`src/rtl/mem_port_arbiter_pkg.sv`:
```
// Arbiter state, grant encoding and starve-counter sizing for mem_port_arbiter.
package mem_port_arbiter_pkg;

   typedef enum logic [1:0] {
      IDLE    = 2'd0,
      BUSY_C0 = 2'd1,
      BUSY_C1 = 2'd2
   } arb_state_t;

   typedef logic [1:0] arb_grant_t;

   localparam arb_grant_t arb_grant_none = 2'b00;
   localparam int         STARVE_W       = 8;

   // One-hot owner for a given state; IDLE owns nothing.
   function automatic arb_grant_t arb_grant_of(input arb_state_t s);
      case (s)
         BUSY_C0: return 2'b01;
         BUSY_C1: return 2'b10;
         default: return arb_grant_none;
      endcase
   endfunction

endpackage

```
`src/rtl/sys.sv`:
```
// Shared bus types for the single system memory port (read and write channels).
package sys;

   typedef struct packed {
      logic        en;
      logic [31:0] addr;
   } mem_read_req_t;

   typedef struct packed {
      logic        valid;
      logic        done;
      logic [31:0] data;
   } mem_read_rsp_t;

   typedef struct packed {
      logic        en;
      logic [31:0] addr;
      logic [31:0] data;
      logic [3:0]  mask;
   } mem_write_req_t;

   typedef struct packed {
      logic done;
   } mem_write_rsp_t;

endpackage

```
`src/rtl/mem_port_arbiter_perf.sv`:
```
// Wrapping event counters for the arbiter: inc[0]=c0 grant, inc[1]=c1 grant, inc[2]=conflict.
module mem_port_arbiter_perf #(
   parameter int CNT_W = 32
) (
   input  logic             clk,
   input  logic             rst,
   input  logic [2:0]       inc,
   output logic [CNT_W-1:0] c0_grants,
   output logic [CNT_W-1:0] c1_grants,
   output logic [CNT_W-1:0] conflicts
);

   for (genvar gi = 0; gi < 3; gi++) begin : g_cnt
      logic [CNT_W-1:0] cnt_reg;

      always_ff @(posedge clk) begin
         if (rst) begin
            cnt_reg <= '0;
         end else if (inc[gi]) begin
            cnt_reg <= cnt_reg + CNT_W'(1);
         end
      end
   end

   assign c0_grants = g_cnt[0].cnt_reg;
   assign c1_grants = g_cnt[1].cnt_reg;
   assign conflicts = g_cnt[2].cnt_reg;

endmodule

```
`src/rtl/mem_port_arbiter.sv`:
```
// Shares the sys memory port between fetch (c0) and data access (c1) with a starvation guard.
// Define MEM_PORT_ARBITER_PERF_EN to build the grant/conflict performance counters.
module mem_port_arbiter
   import mem_port_arbiter_pkg::*;
#(
   parameter int PRIO_CLIENT  = 1,
   parameter int STARVE_LIMIT = 8,
   parameter int CNT_W        = 32
) (
   input  logic                clk,
   input  logic                rst,
   input  sys::mem_read_req_t  c0_read_req,
   output sys::mem_read_rsp_t  c0_read_rsp,
   input  sys::mem_read_req_t  c1_read_req,
   output sys::mem_read_rsp_t  c1_read_rsp,
   input  sys::mem_write_req_t c1_write_req,
   output sys::mem_write_rsp_t c1_write_rsp,
   output sys::mem_read_req_t  mem_read_req,
   input  sys::mem_read_rsp_t  mem_read_rsp,
   output sys::mem_write_req_t mem_write_req,
   input  sys::mem_write_rsp_t mem_write_rsp,
   output arb_grant_t          grant,
   output logic [CNT_W-1:0]    perf_c0_grants,
   output logic [CNT_W-1:0]    perf_c1_grants,
   output logic [CNT_W-1:0]    perf_conflicts
);

   localparam logic                PRIO_IDX   = (PRIO_CLIENT != 0);
   localparam logic                NP_IDX     = ~PRIO_IDX;
   localparam logic [STARVE_W-1:0] STARVE_MAX = STARVE_W'(STARVE_LIMIT);

   arb_state_t          state_reg;
   arb_grant_t          grant_reg;
   logic [STARVE_W-1:0] starve_cnt_reg;

   logic [1:0] req;
   logic       both_req;
   logic       starved;
   logic       win_valid;
   logic       win_idx;
   arb_state_t win_state;
   logic       owner_active;
   logic       mem_done;

   // Arbitration decision and exit conditions, all from live client requests.
   always_comb begin
      req       = {c1_read_req.en | c1_write_req.en, c0_read_req.en};
      both_req  = &req;
      starved   = (starve_cnt_reg == STARVE_MAX);
      win_valid = |req;
      if (both_req) begin
         win_idx = starved ? NP_IDX : PRIO_IDX;
      end else begin
         win_idx = req[1];
      end
      win_state = win_idx ? BUSY_C1 : BUSY_C0;
      case (state_reg)
         BUSY_C0: owner_active = req[0];
         BUSY_C1: owner_active = req[1];
         default: owner_active = 1'b0;
      endcase
      mem_done = mem_read_rsp.done | mem_write_rsp.done;
   end

   always_ff @(posedge clk) begin
      if (rst) begin
         state_reg      <= IDLE;
         grant_reg      <= arb_grant_none;
         starve_cnt_reg <= '0;
      end else begin
         case (state_reg)
            IDLE: begin
               if (win_valid) begin
                  state_reg <= win_state;
                  grant_reg <= arb_grant_of(win_state);
                  if (win_idx == NP_IDX) begin
                     starve_cnt_reg <= '0;
                  end else if (both_req && !starved) begin
                     starve_cnt_reg <= starve_cnt_reg + STARVE_W'(1);
                  end
               end
            end
            default: begin
               // Done closes the transaction; dropping every en is an abort.
               if (!owner_active || mem_done) begin
                  state_reg <= IDLE;
                  grant_reg <= arb_grant_none;
               end
            end
         endcase
      end
   end

   assign grant = grant_reg;

   // Owner's request passes straight through; responses only reach an active owner.
   always_comb begin
      mem_read_req  = '0;
      mem_write_req = '0;
      c0_read_rsp   = '0;
      c1_read_rsp   = '0;
      c1_write_rsp  = '0;
      case (state_reg)
         BUSY_C0: begin
            mem_read_req = c0_read_req;
            if (owner_active) begin
               c0_read_rsp = mem_read_rsp;
            end
         end
         BUSY_C1: begin
            mem_read_req    = c1_read_req;
            mem_read_req.en = c1_read_req.en & ~c1_write_req.en;
            mem_write_req   = c1_write_req;
            if (owner_active) begin
               c1_read_rsp  = mem_read_rsp;
               c1_write_rsp = mem_write_rsp;
            end
         end
         default: ;
      endcase
   end

`ifdef MEM_PORT_ARBITER_PERF_EN
   logic [2:0] perf_inc;

   assign perf_inc[0] = (state_reg == IDLE) && win_valid && !win_idx;
   assign perf_inc[1] = (state_reg == IDLE) && win_valid && win_idx;
   assign perf_inc[2] = (state_reg == IDLE) && both_req;

   mem_port_arbiter_perf #(
      .CNT_W (CNT_W)
   ) u_perf (
      .clk       (clk),
      .rst       (rst),
      .inc       (perf_inc),
      .c0_grants (perf_c0_grants),
      .c1_grants (perf_c1_grants),
      .conflicts (perf_conflicts)
   );
`else
   assign perf_c0_grants = '0;
   assign perf_c1_grants = '0;
   assign perf_conflicts = '0;
`endif

endmodule

```
`config.mk`:
```
export PLATFORM = ihp-sg13g2
export DESIGN_NAME = mem_port_arbiter
export DESIGN_NICKNAME = d
export VERILOG_FILES = /design/src/rtl/mem_port_arbiter_pkg.sv /design/src/rtl/sys.sv /design/src/rtl/mem_port_arbiter_perf.sv /design/src/rtl/mem_port_arbiter.sv
export SDC_FILE = /design/constraint.sdc
export NUM_CORES = 1
export LEC_CHECK = 0
export ABC_AREA = 1
export BUFFER_PORTS_ARGS = -buffer_cell sg13g2_buf_4
export CORE_MARGIN = 30
export CORE_UTILIZATION = 34
export CTS_CLUSTER_DIAMETER = 40
export DETAILED_ROUTE_END_ITERATION = 8
export PLACE_DENSITY = 0.95
export RECOVER_POWER = 50
export SYNTH_ARGS = -nofsm -noshare
export SYNTH_HDL_FRONTEND = slang
export SYNTH_SLANG_ARGS = --single-unit
```
`constraint.sdc`:
```
create_clock -name clk -period 1.5 [get_ports clk]
set_input_delay 0.225 -clock clk [delete_from_list [all_inputs] [get_ports clk]]
set_output_delay 0.225 -clock clk [all_outputs]
set_load 0.005 [all_outputs]
```
==> flow_results.org <==
** Placed design
- Dpl ws :: 0.138 ns
- DP Area :: 0.00957 mm^2
- Number of buffers inserted by port buffering :: 344
- Routability cong. :: 0.772
- Summed over all nets, the half-perimeter wirelength after detailed placement is 32500 um.

** Die
- Die footprint :: 0.0296 mm^2
- Floorplan row count :: 29
- The core region is 0.0123 mm^2.
- Once the floorplan was initialized, standard cells occupied 34.9% of the core.
- Across the placement rows, the number of tap cells is 0.
- 441 I/O pins were placed.
- The die is 172 um tall.
- Measured along the x axis, the die boundary spans 172 um.

** Routing
- For this run, design rule violations remaining after detail routing come to 0.
- The detailed router finished its first iteration with 339 violations.
- Max Used Layer :: Metal5
- After detailed routing, the average wire length per cell comes to 40.0 um.
- Final routed wirelength across all metal layers :: 34500 um
- The detailed router placed 4344 vias in this run.
- For this run, the detailed router's first-pass iteration total came to 5.
- Wire length on Metal4 :: 2620 um
- Number of vias per cell after detailed routing :: 5.03
- The count of nets left with antenna violations once routing finished came out at 0.
- Summed over all nets, wire length on Metal3 after detailed routing comes to 14400 um.
- Metal2 layer wirelength in the final routing :: 16900 um

** STA
- After layout, the worst path uses 97.2% of the clock period.
- Final worst-path setup slack :: 0.0416 ns
- For the pin with the worst max-slew slack, the measured transition is 0.198 ns.
- Across the routed clock network, the largest skew measured is 0.00226 ns.
- Hold violation count in the final report :: 0
- The clock period could shrink to 1.46 ns.
- FMAX :: 686 MHz
- Number of max-slew violations in the final report :: 0
- Number of max-fanout violations in the final report :: 0
- The worst pin sits at a relative slew slack of 92.1%.
- Setup violations remaining at the end of the flow were counted as 0.

** CTS
- Buffers from clock root to sink, at most :: 2
- The number of hold buffers added after CTS was 0.
- Number of buffers inserted to repair setup after CTS :: 0
- Root buffer cell :: sg13g2_buf_4
- Clock-pin slew of the registers on the worst-case setup and hold paths :: 0.04 ns
- TritonCTS clock tree :: done
- CTS H-tree lvls :: 1
- The clock net in this run drives a total of 10 sinks.
- Clock latency on the worst-skew pair, taken at its later pin, is 0.17 ns.
- Number of clock buffers inserted by TritonCTS :: 3

** Synthesis
- Number of register bits inferred by synthesis :: 10
- Counting distinct cell types in the post-synthesis netlist gives 18.
- The synthesized design spends more area on one cell type than any other, namely sg13g2_buf_1.
- Commonest register cell after synthesis :: sg13g2_dfrbpq_1
- Most area-consuming cells after synthesis :: sg13g2_buf_1, sg13g2_nor2b_1, sg13g2_dfrbpq_1
- In the synthesized netlist, the number of instances is 478.
- Mean instance size in the synthesized netlist :: 8.94 um^2
- Cell Area, Synth :: 0.00427 mm^2
- Sequential elements use 11.5% of the synthesized area.
- Yosys warnings :: 1
- Proportion of netlist area held by the largest area contributor :: 19.9%

** Global route
- The number of antenna violations at the first check in global routing is 0.
- Residual overflow from global routing :: 0
- Overall Global Routing Usage :: 14.6%
- The first global-routing pass estimated 43100 um of wire.
- Entering global routing, the biggest net connects 9 pins.
- The number of global-route vias before repair is 4036.

** Setup path
- For the worst setup path, the data arrival time is 1.23 ns.
- Type of destination of the critical path :: primary output
- CP required :: 1.27 ns
- STA classifies the critical path startpoint as a register.
- Reg2reg setup slack :: 0.38 ns
- Worst-path maximum fanout :: 8
- The setup path with the least slack is of type reg2out.

** Run
- Max-cap violations in this run came to 0.

** Layout
- The repair_antennas step left the layout with diodes totalling 0.
- Layout overhead on the synthesized area :: 123%
- Flip-flop count of the largest register, all copies and words added :: 8
- Once layout is done, the placed cells without fillers occupy 0.00953 mm^2.
- Leaving out fill and tap cells, the most frequent cell in the layout is sg13g2_buf_4.
- In the layout the commonest cells are sg13g2_buf_4, sg13g2_tielo, sg13g2_inv_1.
- Total number of nets in the final design :: 1037
- Layout cell share with drive strength beyond 1 :: 36.0%
- The layout has 525 filler cells.

** Status
- Status :: completed

** Power
- Power density of the placed cells :: 145 mW/mm^2
- Summed over all cells, the static leakage comes to 276 nW.
- Maximum vdd drop :: 2200 uV

** Worst hold path
- Hold Crit Class :: in2reg
-- metrics by stage --
step                setup TNS [ns]  instances  power, W  util, %  hold slack (ns)
global placement                 0        860   0.00122     78.1            0.286
global route               -0.0363        863   0.00145     77.8            0.188
detailed placement               0        860   0.00124     78.1            0.284
finish                           0        863   0.00138     77.8            0.199
CTS                       -0.00845        863   0.00138     78.6            0.191
floorplan                        0        582  0.000672        -            0.270
-- layout make-up --
class / count / area (um^2) / share of cell area, %
sequential: 10 / 492 / 5.16
multi-input combinational: 260 / 2380 / 25.0
tie: 106 / 769 / 8.07
inverter: 81 / 441 / 4.63
timing repair buffer: 403 / 5410 / 56.7
clock buffer: 3 / 43.5 / 0.457
-- report_power, final --
group          switching, W  internal, W  total (W)
registers        0.00000495     0.000369   0.000374
clock network     0.0000550    0.0000733   0.000128
logic              0.000385     0.000490   0.000875
-- synth_stat cells (2+ instances only) --
library cell       n
sg13g2_inv_1      81
sg13g2_nand3_1    39
sg13g2_buf_2       6
sg13g2_buf_1     117
sg13g2_buf_8       2
sg13g2_a21oi_1     3
sg13g2_nand2_1    45
sg13g2_nand2b_1    2
sg13g2_nor3_1      8
sg13g2_nor2_1     19
sg13g2_nor2_2      2
sg13g2_and3_1     35
sg13g2_dfrbpq_1   10
sg13g2_o21ai_1    34
sg13g2_nor2b_1    72
-- metal layers --
metal,global-route usage [%],up-vias
Metal5,1.19,-
Metal3,21.2,233
Metal2,35.1,2050
Metal4,2.59,28
Metal1,-,2033
-- cells by family (layout without fill, tap and decap cells) --
family / count (synthesis) / count (layout) / synth area share [%]
simple gates: 222 / 222 / 47.5
buf+inv: 206 / 487 / 32.6
compound gates: 37 / 37 / 7.85
flops: 10 / 10 / 11.5
xor+xnor: 1 / 1 / 0.340
other cells: 2 / 106 / 0.340
-- worst paths after layout --
kind	depth (start not counted)	end	from
setup / recovery	10	c0_read_rsp[29]	state_reg[0]
hold / removal	2	state_reg[1]	rst
setup reg to reg	7	starve_cnt_reg[7]	state_reg[1]
hold reg to reg	2	starve_cnt_reg[2]	starve_cnt_reg[2]
-- critical path, stage by stage (launching register included) --
cell,delay (ns)
sg13g2_dfrbpq_2,0.20
sg13g2_inv_1,0.06
sg13g2_nor2_2,0.08
sg13g2_nand2_2,0.07
sg13g2_o21ai_1,0.07
sg13g2_buf_8,0.12
sg13g2_buf_4,0.11
sg13g2_buf_8,0.08
sg13g2_nand3_1,0.09
sg13g2_inv_1,0.07
sg13g2_buf_4,0.11
-- repair_timing --
item | in CTS | in global routing
endpoints found under the hold margin | 0 | 0
endpoints found under the setup margin | 19 | 73
pin swaps | 0 | 1
resized for setup | 5 | 15
Power figures use the tool's default switching activity.
